<file path="src/rtl/lfsr_prbs_gen.sv">
// Parametrised Fibonacci LFSR PRBS source with clock enable, runtime seed load
// and all-zero lock-up recovery. Define LFSR_PERIOD_EN to add WRAP/PERIOD measurement.
module lfsr_prbs_gen #(
  parameter int unsigned          WIDTH = 16,
  parameter logic [WIDTH-1:0]     TAPS  = WIDTH'(16'hB400),
  parameter logic [WIDTH-1:0]     SEED  = WIDTH'(16'hACE1)
) (
  input  logic             clk_i,
  input  logic             reset_i,
  input  logic             en_i,
  input  logic             load_i,
  input  logic [WIDTH-1:0] seed_in_i,
  output logic [WIDTH-1:0] q_o,
  output logic             lockup_o,
  output logic             wrap_o,
  output logic [WIDTH-1:0] period_o
);

  logic [WIDTH-1:0] q_q, q_d;
  logic             lockup_q, lockup_d;
  logic             fb_c;
  logic             zero_c;

  // Next state: lock-up recovery beats LOAD, which beats EN; RESET is in the flop.
  always_comb begin
    fb_c     = ^(q_q & TAPS);
    zero_c   = (q_q == '0);
    q_d      = q_q;
    lockup_d = 1'b0;
    if (zero_c) begin
      q_d      = SEED;
      lockup_d = 1'b1;
    end else if (load_i) begin
      q_d = seed_in_i;
    end else if (en_i) begin
      q_d = {q_q[WIDTH-2:0], fb_c};
    end
  end

  always_ff @(posedge clk_i) begin
    if (reset_i) begin
      q_q      <= SEED;
      lockup_q <= 1'b0;
    end else begin
      q_q      <= q_d;
      lockup_q <= lockup_d;
    end
  end

  assign q_o      = q_q;
  assign lockup_o = lockup_q;

`ifdef LFSR_PERIOD_EN
  logic [WIDTH-1:0] start_q, start_d;
  logic [WIDTH-1:0] cnt_q, cnt_d;
  logic [WIDTH-1:0] cnt_inc_c;
  logic [WIDTH-1:0] period_q, period_d;
  logic             wrap_q, wrap_d;

  // Step counter saturates so an unrevisited start value never fakes a wrap.
  always_comb begin
    cnt_inc_c = (cnt_q == '1) ? cnt_q : cnt_q + WIDTH'(1);
    start_d   = start_q;
    cnt_d     = cnt_q;
    period_d  = period_q;
    wrap_d    = 1'b0;
    if (zero_c) begin
      start_d = SEED;
      cnt_d   = '0;
    end else if (load_i) begin
      start_d = seed_in_i;
      cnt_d   = '0;
    end else if (en_i) begin
      if (q_d == start_q) begin
        wrap_d   = 1'b1;
        period_d = cnt_inc_c;
        cnt_d    = '0;
      end else begin
        cnt_d = cnt_inc_c;
      end
    end
  end

  always_ff @(posedge clk_i) begin
    if (reset_i) begin
      start_q  <= SEED;
      cnt_q    <= '0;
      period_q <= '0;
      wrap_q   <= 1'b0;
    end else begin
      start_q  <= start_d;
      cnt_q    <= cnt_d;
      period_q <= period_d;
      wrap_q   <= wrap_d;
    end
  end

  assign wrap_o   = wrap_q;
  assign period_o = period_q;
`else
  assign wrap_o   = 1'b0;
  assign period_o = '0;
`endif

endmodule

</file>
<file path="config.mk">
export PLATFORM = asap7
export DESIGN_NAME = lfsr_prbs_gen
export DESIGN_NICKNAME = d
export VERILOG_FILES = /design/src/rtl/lfsr_prbs_gen.sv
export SDC_FILE = /design/constraint.sdc
export NUM_CORES = 1
export LEC_CHECK = 0
export ABC_AREA = 1
export BUFFER_PORTS_ARGS = -buffer_cell BUFx2_ASAP7_75t_R
export CAP_MARGIN = 10
export CORE_ASPECT_RATIO = 1.25
export CORE_MARGIN = 1
export CORE_UTILIZATION = 50
export CORNER = TC
export CTS_BUF_LIST = BUFx8_ASAP7_75t_R
export DETAILED_ROUTE_END_ITERATION = 8
export PLACE_DENSITY = 0.82
export SYNTH_ARGS = -nofsm -noshare
export SYNTH_HDL_FRONTEND = slang
export SYNTH_SLANG_ARGS = --single-unit
</file>
<file path="constraint.sdc">
# times in ps, capacitances in fF
create_clock -name clk_i -period 400 [get_ports clk_i]
set_input_delay 80 -clock clk_i [delete_from_list [all_inputs] [get_ports clk_i]]
set_output_delay 80 -clock clk_i [all_outputs]
set_load 10 [all_outputs]
</file>
# [Word level (Yosys, flattened, before mapping)]
# Index checks and enable logic that the tools add are counted.
[word_totals] regBits=17 input_bits=20
[classes] reduce_logical=4 n_mux=3
[op_table] cell="16-bit 2-to-1 mux" n=2
[op_table] cell="16-bit logical NOT" n=1
[op_table] cell="16-bit XOR reduction" n=1
[op_table] cell="2-bit nonzero test" n=1
[op_table] cell="2-bit OR reduction" n=1
[op_table] cell="1-bit 2-to-1 mux" n=1

# [Depth between registers and ports, before layout]
# Gate-level depths: netlist (run 1).
[depth] depth_word=3 depth_mapped=7 mapped_depth_nobuf=6

# [Worst setup path after synthesis (run 1)]
# OpenSTA, ideal clock, no wires.
[synth_timing] path_kind="input -> register" start="input port load_i" end="register q_q[0] (netlist: q_o[0])" path_stages=6 setup_time_ps=20.3 path_buffers=1 arrival_ps=190.1 t_required_ps=379.7 path_slack_ps=189.6 path_cell_list="BUFx6f NOR2x2 INVx3 AOI21x1 OAI21x1 NAND2x2"
[synth_between] elab_chain_cells=1 elab_cells_between_ends=2 classes_between="1 x mux; 1 x reduce/logical"
[synth_rtl] item="start, declared" line="11" text="input logic load_i,"
[synth_rtl] item="16-bit 2-to-1 mux / 2-bit nonzero test (equally long branches)"
[synth_rtl] item="end signal, assigned" line="45" text="q_q <= q_d;"
[synth_rtl] item="end, declared" line="19" text="logic [WIDTH-1:0] q_q, q_d;"
# Parallel ways exist; a longest one is shown, timed or not.
# A chain may end at the register's enable or synchronous reset.

# [Worst setup path after layout (run 1)]
[layout_timing] start="register q_q[10] (netlist: q_o[10])" end="output port q_o[10]"
[layout_lines] item="end, declared" line="13" text="output logic [WIDTH-1:0] q_o,"
# No word-level cell between the ends.

==> results by group, run 1 <==
Power and ir drop
  – PD cells: 7890 nW/µm²
  – Reg power frac: 35.8%
  – Logic pwr share: 36.4%
  – Clk pwr share: 27.9%
  – NetSw: 66.8 µW
  – Net Sw Frac: 40.5%
  – VDD IR max: 2.59 mV
  – Internal cell power: 98.0 µW
  – Total chip power: 165 µW
  – P_leak: 0.0153 µW

Clock tree
  – Max clock buf depth: 2
  – CTS buffer count: 3
  – CTS tree: done
  – Post-CTS setup buffers: 0
  – Latest clock arrival within the worst-skew pair: 46 ps
  – # resized after CTS: 0
  – Post-CTS Hold Fix Bufs: 0
  – CTS root buf: BUFx8
  – Clock Pin Slew Worst Setup and Hold Paths: 16 ps
  – Clock sink count: 17
  – Htree depth: 1

Route
  – DRC viols: 0
  – Via/cell ratio: 5.36
  – Post-route ant nets: 0
  – Routed vias: 1179
  – Drt initial violations: 12
  – Drt wl/cell: 1.52 µm
  – Drt pass-1 iters: 2
  – Routed wire length: 334 µm

Logic synthesis
  – Syn_area_per_cell: 0.127 µm²
  – Post-synthesis adder-cell area fraction: 0%
  – Main combinational cell family by area after synthesis: simple AND/OR/NAND/NOR gates
  – Yosys top cell by area: DFFHQNx1
  – Area share of and/or/nand/nor cells after synthesis: 28.2%
  – Post-synthesis xor/xnor area fraction: 1.85%
  – Synthesized area: 17.3 µm²
  – Mapped Cells: 136
  – Compound-Gate Fraction of Synth Area: 23.5%
  – Seq/Total Area, Yosys: 28.6%
  – Synth Warn #: 1
  – Yosys cell types: 25
  – Seq cells post-synth: 17
  – Largest cells by area after synthesis: DFFHQNx1 29%, AOI22x1 10%, NAND2x2 8.4%
  – Proportion of netlist area held by the largest area contributor: 28.6%

Place
  – IO buf count: 36
  – GP Congestion: 0.510
  – Placed wire-length estimate: 280 µm

Floorplanning
  – Die Ht: 8.58 µm
  – Die ar.: 62.4 µm²
  – IO Count: 54
  – Row Count: 24
  – Total core area: 33.9 µm²
  – Starting Density: 51.1%
  – Die Wd: 7.27 µm

STA
  – Endpoints failing setup: 0
  – Pins Over Slew Limit: 0
  – Worst slew pin tran: 129 ps
  – Setup_tns: 0 ps
  – Unrepaired setup endpoints after global routing: no
  – Final Hold Fails: 0
  – Slew headroom: 59.6%
  – Tcrit/Tclk final: 66.2%
  – Minimum clock period: 265 ps
  – Fmax: 3780 MHz
  – Clock Skew: 2.64 ps

Critical path
  – Critical Path Max Stage Delay: 69 ps
  – R2r endpoint: q_o[2]$_SDFFE_PP0P_
  – Capture point of the worst path: q_o[10]
  – Crit. Startpoint: q_o[10]$_SDFFE_PP1P_
  – Worst R2R Start: q_o[10]$_SDFFE_PP1P_
  – Critical path capture point type: primary output
  – Worst path cell trace: INVx1 > BUFx2
  – WP buf/inv: 2
  – Cell family with most CP delay: flip-flops
  – Crit Path Max Fanout: 4
  – Reg2reg setup slack: 148 ps
  – Crit-path slowest cell: DFFHQNx1
  – Crit path depth: 2
  – Worst Path Arrival: 185 ps
  – Nature of the critical path startpoint: register
  – Worst Reg-to-Reg Cells: 6
  – Critical path type: reg2out
  – CP required: 320 ps

Hold path
  – Hold Crit Class: in2reg

Global route
  – Largest net degree at the start of global routing: 19
  – First-pass GRT wire length: 544 µm
  – GRT Total Usage: 6.99%
  – Vias in the first global route: 1211
  – Grt ovf: 0

Flow run
  – Max Cap Viol: 0

Cells and area
  – P&R area growth vs syn: 20.4%
  – Final-stage net count: 193
  – Layout cell share with drive strength beyond 1: 47.7%
  – Register area: 4.96 µm²
  – Fill cells: 209
  – Area of the multi-input gates: 9.27 µm²
  – N_diodes: 0

Outcome
  – Status: completed
worst min-delay path by stage:
stage / from / cells past startpoint / end / slack (ps)
floorplan: q_o[3]$_SDFFE_PP0P_ / 2 / q_o[4]$_SDFFE_PP0P_ / 74
global placement: q_o[3]$_SDFFE_PP0P_ / 2 / q_o[4]$_SDFFE_PP0P_ / 76
detailed placement: q_o[3]$_SDFFE_PP0P_ / 2 / q_o[4]$_SDFFE_PP0P_ / 78
CTS: reset_i / 2 / lockup_o$_SDFF_PP0_ / 52
global route: reset_i / 2 / lockup_o$_SDFF_PP0_ / 51
finish: reset_i / 2 / lockup_o$_SDFF_PP0_ / 50
power groups by stage:
| stage | Sequential (µW) | Combinational [µW] | Clock, µW |
|---|---|---|---|
| 6_report | 58.9 | 60.0 | 45.9 |
| 3_3_place_gp | 60.4 | 59.4 | 0 |
| 5_1_grt | 59.2 | 61.9 | 47.9 |
| 2_1_floorplan | 59.9 | 54.6 | 0 |
| 4_1_cts | 59.1 | 60.0 | 46.1 |
| 3_5_place_dp | 60.5 | 59.9 | 0 |
layout make-up:
class                   count  area share, %
inverters                  22           5.66
multi-input cells          75           44.4
flip-flops and latches     17           23.7
repair buffers             37           13.0
clock buffers               3           2.51
tie cells                  17           3.56
well taps                  48           6.70
clock inverters             1          0.419
registers in the layout, indices dropped and copies added (netlist names):
| register | cells |
|---|---|
| lockup_o | 1 |
| q_o | 16 |
through the flow:
step                area (µm²)  utilization (%)  std cells  setup slack (ps)  hold WS [ps]
floorplan                 18.0                -        152               190          74.1
global placement          20.3             59.7        216               130          76.3
detailed placement        20.3             59.7        216               124          77.7
CTS                       20.9             61.5        220               136          51.6
global route              20.9             61.5        220               132          51.0
finish                    20.9             61.5        220               135          50.3
logic make-up (layout without fill, tap and decap cells):
kind of cell / after synthesis / after routing
AOI/OAI and AO/OA: 31 / 31
xor gates and xnor gates: 2 / 2
buffers and inverters: 43 / 63
DFF: 17 / 17
other: 1 / 17
and+or+nand+nor: 42 / 42
synthesized netlist by cell type:
cell,instances
OAI21x1,2
TIELOx1,1
AOI221x1,3
AO22x1,1
NOR2x2,9
BUFx3,1
OA21x2,12
AOI21x1,1
INVx2,3
OR4x1,1
DFFHQNx1,17
BUFx6f,2
NOR2x1,6
INVx11,1
NOR3x1,1
INVx1,17
AND2x2,3
INVx3,1
AND4x1,1
XOR2x2,2
BUFx2,17
BUFx12f,1
NAND2x2,10
AOI22x1,12
NAND2x1,11
metal layers:
metal / GRT usage, % / wire [µm] / vias to the layer above
M1: - / - / 473
M2: 12.2 / 104 / 585
M3: 14.7 / 171 / 83
M4: 3.45 / 33 / 38
M5: 3.52 / 25 / 0
M6: 0 / 0 / 0
M7: 0 / 0 / -
cells in the final DEF (no fill, tap or decap), types with 6 or more instances in the layout:
cell type | netlist | final
BUFx2 | 17 | 36
NAND2x2 | 10 | 10
OA21x2 | 12 | 12
DFFHQNx1 | 17 | 17
NOR2x2 | 9 | 9
NAND2x1 | 11 | 11
AOI22x1 | 12 | 12
NOR2x1 | 6 | 6
TIELOx1 | 1 | 17
INVx1 | 17 | 17
worst register-to-register path, stage delays in order, from the launching register on:
cell      delay (ps)
DFFHQNx1          69
NAND2x2           25
NOR2x2            16
NAND2x1           17
OAI21x1           48
BUFx3             50
NOR2x1            15
(Power assumes the default switching activity.)
==> inputs of run 2 (changes only) <==
--- a/config.mk
+++ b/config.mk
@@ -5,12 +5,12 @@
 export SDC_FILE = /design/constraint.sdc
 export NUM_CORES = 1
 export LEC_CHECK = 0
-export ABC_AREA = 1
+export ABC_AREA = 0
 export BUFFER_PORTS_ARGS = -buffer_cell BUFx2_ASAP7_75t_R
 export CAP_MARGIN = 10
 export CORE_ASPECT_RATIO = 1.25
 export CORE_MARGIN = 1
-export CORE_UTILIZATION = 50
+export CORE_UTILIZATION = 49
 export CORNER = TC
 export CTS_BUF_LIST = BUFx8_ASAP7_75t_R
 export DETAILED_ROUTE_END_ITERATION = 8
==> constraint.sdc (replaced) <==
# times in ps, capacitances in fF
create_clock -name clk_i -period 275 [get_ports clk_i]
set_input_delay 55 -clock clk_i [delete_from_list [all_inputs] [get_ports clk_i]]
set_output_delay 55 -clock clk_i [all_outputs]
set_load 10 [all_outputs]
==> results by group, run 2 <==
Clock tree
  – CTS root buf: BUFx8
  – CTS tree: done
  – Clock Pin Slew Worst Setup and Hold Paths: 15 ps (about the same)
  – CTS buffer count: 3 (unchanged)
  – Htree depth: 1 (unchanged)
  – Post-CTS setup buffers: 0 (unchanged)
  – Clock sink count: 17 (unchanged)
  – Max clock buf depth: 2 (unchanged)
  – # resized after CTS: 0 (unchanged)
  – Latest clock arrival within the worst-skew pair: 44 ps (about the same)
  – Post-CTS Hold Fix Bufs: 0 (unchanged)

STA
  – Fmax: 4360 MHz
  – Tcrit/Tclk final: 83.3%
  – Final Hold Fails: 0 (unchanged)
  – Slew headroom: 58.6% (-0.97 points)
  – Endpoints failing setup: 0 (unchanged)
  – Minimum clock period: 229 ps
  – Unrepaired setup endpoints after global routing: no
  – Worst slew pin tran: 132 ps (+3.09 ps)
  – Pins Over Slew Limit: 0 (unchanged)
  – Worst setup margin: 45.8 ps (-89.6 ps)
  – Setup_tns: 0 ps (unchanged)
  – Clock Skew: 1.86 ps (-0.777 ps)

Logic synthesis
  – Synth Warn #: 1 (unchanged)
  – Count leader, synth: BUFx2
  – Seq/Total Area, Yosys: 32.5% (+3.9 points)
  – Yosys cell types: 21 (-16%)
  – Largest cells by area after synthesis: DFFHQNx1 33%, OA211x2 11%, BUFx2 9.6%
  – Top cells by count, synth: 20 x BUFx2, 18 x INVx1, 17 x DFFHQNx1
  – Seq cells post-synth: 17 (unchanged)
  – Yosys top cell by area: DFFHQNx1
  – FFs w/ async S/R, synth: 0% (unchanged)
  – Mapped Cells: 133 (-2.2%)
  – Top_reg_cell synth: DFFHQNx1
  – Syn_area_per_cell: 0.115 µm² (-10%)
  – Proportion of netlist area held by the largest area contributor: 32.5% (+3.9 points)
  – Synthesized area: 15.2 µm² (-12%)

Place
  – GP Congestion: 0.516 (+1.2%)
  – IO buf count: 36 (unchanged)
  – DP Worst Slack: 44.5 ps (-79.8 ps)
  – Placed wire-length estimate: 245 µm (-12%)

Cells and area
  – Commonest non-fill, non-tap cells in the layout: 36 x BUFx2, 18 x INVx1, 17 x TIELOx1, 17 x DFFHQNx1, 16 x NAND2x1
  – P&R area growth vs syn: 22.4%
  – Max FFs per register: 16 (unchanged)
  – Fill cells: 167 (-20%)
  – Layout cell share with drive strength beyond 1: 47.6% (-0.084 points)
  – N_diodes: 0 (unchanged)
  – Most common cell after layout, fill and taps aside: BUFx2
  – Final-stage net count: 187 (-3.1%)

Floorplanning
  – Die Wd: 6.99 µm (-3.8%)
  – IO Count: 54 (unchanged)
  – Row Count: 22 (-8.3%)
  – Total core area: 29.2 µm² (-14%)
  – Die Ht: 8.23 µm (-4.1%)
  – Die ar.: 57.5 µm² (-7.7%)
  – Starting Density: 52.2% (+1.1 points)

Route
  – Post-route ant nets: 0 (unchanged)
  – Drt pass-1 iters: 2 (unchanged)
  – Routed vias: 1150 (-2.5%)
  – DRC viols: 0 (unchanged)
  – Via/cell ratio: 5.48 (+2.2%)
  – Routed wire length: 307 µm (-8.1%)
  – Drt initial violations: 11 (-1)
  – Drt wl/cell: 1.46 µm (-3.7%)

Critical path
  – CP required: 220 ps (-100 ps)
  – Nature of the critical path startpoint: register
  – Critical path capture point type: primary output
  – Critical path type: reg2out
  – Crit Path Max Fanout: 4 (unchanged)
  – Worst Path Arrival: 174 ps (-10 ps)

Power and ir drop
  – PD cells: 12200 nW/µm² (+54%)
  – VDD IR max: 6.26 mV (+140%)
  – P_leak: 0.0142 µW (-7.1%)

Hold path
  – Hold Crit Class: in2reg

Global route
  – Vias in the first global route: 1211 (unchanged)
  – Largest net degree at the start of global routing: 33 (+14)
  – Grt ovf: 0 (unchanged)
  – GRT Total Usage: 6.84% (-0.16 points)
  – First-pass GRT wire length: 517 µm (-5.0%)

Flow run
  – Max Cap Viol: 0 (unchanged)

Outcome
  – Status: completed
run 2: cells by family after synthesis:
| family | count (synthesis) | share of synthesized area (%) |
|---|---|---|
| AO/OA/AOI/OAI | 34 | 23.3 |
| AND/OR/NAND/NOR | 36 | 23.5 |
| buffers and inverters | 42 | 17.2 |
| flip-flops | 17 | 32.5 |
| XOR/XNOR | 3 | 3.16 |
| other | 1 | 0.287 |
run 2: final timing paths:
kind                         from                  end  slack (ps)  depth (start not counted)
max          q_o[12]$_SDFFE_PP0P_              q_o[12]          46                          2
min reg2reg   q_o[4]$_SDFFE_PP0P_  lockup_o$_SDFF_PP0_          90                          2
max reg2reg  q_o[10]$_SDFFE_PP1P_  q_o[0]$_SDFFE_PP1P_          51                          4
min                       reset_i  lockup_o$_SDFF_PP0_          35                          3
run 2: stage by stage:
stage          hold WS, ps  utilization (%)  instances  area (µm²)  total power, µW
2_1_floorplan         61.2                -        149        15.9              157
3_3_place_gp          82.3             61.9        206        18.1              164
3_5_place_dp          83.6             61.9        206        18.1              165
4_1_cts               35.7             63.9        210        18.6              227
5_1_grt               37.6             63.9        210        18.6              232
6_report              35.3             63.9        210        18.6              227
run 2: per-layer routing:
metal | track usage, % | up-vias | wire length [µm]
M1 | - | 466 | -
M2 | 12.7 | 562 | 102
M3 | 14.8 | 85 | 151
M4 | 3.01 | 37 | 27
M5 | 2.63 | 0 | 25
M6 | 0 | 0 | 0
M7 | 0 | - | 0
run 2: area by class of cell:
cell class	instances	area (µm²)	area share, %
Sequential cell	17	4.96	26.6
Clock inverter	1	0.0583	0.313
Tap cell	44	1.28	6.88
Multi-Input combinational cell	73	7.61	40.8
Timing Repair Buffer	36	2.62	14.1
Clock buffer	3	0.525	2.81
Inverter	19	0.846	4.53
Tie cell	17	0.744	3.99
run 2: report_power, final:
group | internal [µW] | switching, µW
combinational | 27.1 | 51.3
clock | 38.0 | 25.8
sequential | 78.8 | 6.13
total | 144 | 83.3
run 2: worst max-delay path: stages, from the launching register on:
cell and delay, ps:
DFFHQNx1 68, INVx1 21, BUFx2 41
==> inputs of run 3 (changes only) <==
==> constraint.sdc (replaced) <==
# times in ps, capacitances in fF
create_clock -name clk_i -period 224 [get_ports clk_i]
set_input_delay 44.8 -clock clk_i [delete_from_list [all_inputs] [get_ports clk_i]]
set_output_delay 44.8 -clock clk_i [all_outputs]
set_load 10 [all_outputs]
==> results by group, run 3 (synthesis results as in run 2) <==
Route
  – Wire length on M2: 102 µm (unchanged)
  – Drt initial violations: 17 (+6)
  – Routed wire length: 316 µm (+2.9%)
  – Via/cell ratio: 5.52 (+0.85%)
  – Drt pass-1 iters: 2 (unchanged)
  – DRC viols: 0 (unchanged)
  – DR WL M3: 157 µm (+4.0%)
  – Post-route ant nets: 0 (unchanged)
  – Drt wl/cell: 1.44 µm (-1.7%)
  – Routed vias: 1215 (+5.7%)
  – M4 wire len: 27 µm (unchanged)

Floorplanning
  – Starting Density: 52.2% (unchanged)
  – Die Wd: 6.99 µm (unchanged)
  – Total core area: 29.2 µm² (unchanged)
  – Die ar.: 57.5 µm² (unchanged)
  – IO Count: 54 (unchanged)
  – Row Count: 22 (unchanged)
  – Die Ht: 8.23 µm (unchanged)

Clock tree
  – CTS tree: done
  – Latest clock arrival within the worst-skew pair: 44 ps (about the same)
  – Clock sink count: 17 (unchanged)
  – Clock Pin Slew Worst Setup and Hold Paths: 14 ps (about the same)
  – Post-CTS setup buffers: 0 (unchanged)
  – CTS root buf: BUFx8
  – CTS buffer count: 3 (unchanged)
  – Htree depth: 1 (unchanged)
  – Max clock buf depth: 2 (unchanged)

Outcome
  – Status: completed

Power and ir drop
  – Clk pwr share: 26.8% (-1.3 points)
  – PD cells: 14400 nW/µm² (+18%)
  – Net Sw Frac: 35.9% (-0.74 points)
  – Internal cell power: 181 µW (+26%)
  – Reg power frac: 36.3% (-1.1 points)
  – NetSw: 102 µW (+22%)
  – VDD IR max: 6.44 mV (+2.8%)
  – P_leak: 0.0156 µW (+9.9%)
  – Logic pwr share: 36.8% (+2.3 points)

Critical path
  – Worst path cell trace: BUFx3 > INVx1 > BUFx2
  – Nature of the critical path startpoint: register
  – Cell family with most CP delay: buffers and inverters
  – WP buf/inv: 3 (+1)
  – Reg2reg setup slack: 19 ps (-32 ps)
  – Crit. Startpoint: q_o[9]$_SDFFE_PP0P_
  – Critical path type: reg2out
  – Crit-path slowest cell: DFFHQNx1
  – CP required: 179 ps (-41 ps)
  – Worst R2R Start: q_o[8]$_SDFFE_PP0P_
  – Critical Path Max Stage Delay: 55 ps (-13 ps)
  – Worst Path Arrival: 174 ps (about the same)
  – Critical path capture point type: primary output
  – Crit Path Max Fanout: 2 (-2)

STA
  – Final Hold Fails: 0 (unchanged)
  – Setup_tns: 0 ps (unchanged)
  – Tcrit/Tclk final: 97.7%
  – Worst setup margin: 5.11 ps (-40.7 ps)
  – Final Hold Slack: 26.4 ps (-8.90 ps)
  – Worst slew pin tran: 53.9 ps (-78.6 ps)
  – Unrepaired setup endpoints after global routing: no
  – Endpoints failing setup: 0 (unchanged)
  – Minimum clock period: 219 ps
  – Pins Over Slew Limit: 0 (unchanged)
  – Fmax: 4570 MHz
  – Slew headroom: 83.2% (+25 points)
  – Clock Skew: 1.63 ps (-0.235 ps)

Global route
  – Largest net degree at the start of global routing: 33 (unchanged)
  – Vias in the first global route: 1235 (+2.0%)
  – Grt peak-use layer: M3
  – Grt ovf: 0 (unchanged)
  – GR Layer Usage M2: 11.5% (-1.2 points)
  – First-pass GRT wire length: 494 µm (-4.4%)
  – GRT Total Usage: 6.78% (-0.054 points)
  – M4 track demand over resource: 2.87% (-0.14 points)
  – GR Util M3: 14.9% (+0.054 points)

Place
  – Dpl cell area: 19.0 µm² (+5.2%)
  – DP Worst Slack: 15.3 ps (-29.3 ps)
  – IO buf count: 36 (unchanged)
  – GP Congestion: 0.510 (-1.1%)
  – Placed wire-length estimate: 248 µm (+1.3%)

Hold path
  – HP Start: reset_i
  – Hold Crit Class: in2reg

Flow run
  – Max Cap Viol: 0 (unchanged)

Cells and area
  – N_diodes: 0 (unchanged)
  – Most common cell after layout, fill and taps aside: BUFx2
  – Final Core Density: 67.1% (+3.2 points)
  – Max FFs per register: 16 (unchanged)
  – P&R area growth vs syn: 28.5%
  – Commonest non-fill, non-tap cells in the layout: 35 x BUFx2, 19 x INVx1, 17 x TIELOx1, 17 x DFFHQNx1, 16 x NAND2x1
  – Fin area: 19.6 µm² (+5.0%)
  – Final-stage net count: 197 (+5.3%)
  – Layout cell share with drive strength beyond 1: 50.0% (+2.4 points)
## run 3: through the flow
step                power (µW)  instances
finish                     283        220
global route               289        220
CTS                        283        220
detailed placement         209        216
global placement           208        216
floorplan                  193        149
## run 3: worst paths after layout
kind | to | cells after the start
setup / recovery | q_o[9] | 3
hold / removal | lockup_o$_SDFF_PP0_ | 3
setup reg to reg | q_o[0]$_SDFFE_PP1P_ | 4
hold reg to reg | lockup_o$_SDFF_PP0_ | 2
## run 3: per-layer routing
layer  share of wire, %  vias to the layer above
M6                    0                        0
M5                  9.2                        0
M1                    -                      486
M7                    0                        -
M2                   32                      607
M4                  8.5                       37
M3                   50                       85
## run 3: final cells by class
type                       instances  area [µm²]
clock buffer                       3       0.525
clock inverter                     1      0.0437
fill                             171        9.61
inverter                          19       0.846
multi-input combinational         73        7.61
sequential                        17        4.96
tap                               44        1.28
tie                               17       0.744
timing repair buffer              46        3.57
## run 3: power groups by stage
stage | Clock, µW | Sequential [µW] | Combinational, µW
final | 75.8 | 103 | 104
after global routing | 78.7 | 103 | 107
after CTS | 75.9 | 103 | 104
after detailed placement | 0 | 105 | 103
after global placement | 0 | 105 | 103
after floorplan | 0 | 106 | 87.1
## run 3: worst min-delay path, stage by stage
cell and delay, ps:
BUFx2 17, INVx1 8, AND3x1 14
## run 3: what timing repair did
| action | in CTS | in global routing |
|---|---|---|
| setup endpoints to repair | 0 | 1 |
| resized for setup | 0 | 1 |
| hold buffers | 0 | 0 |
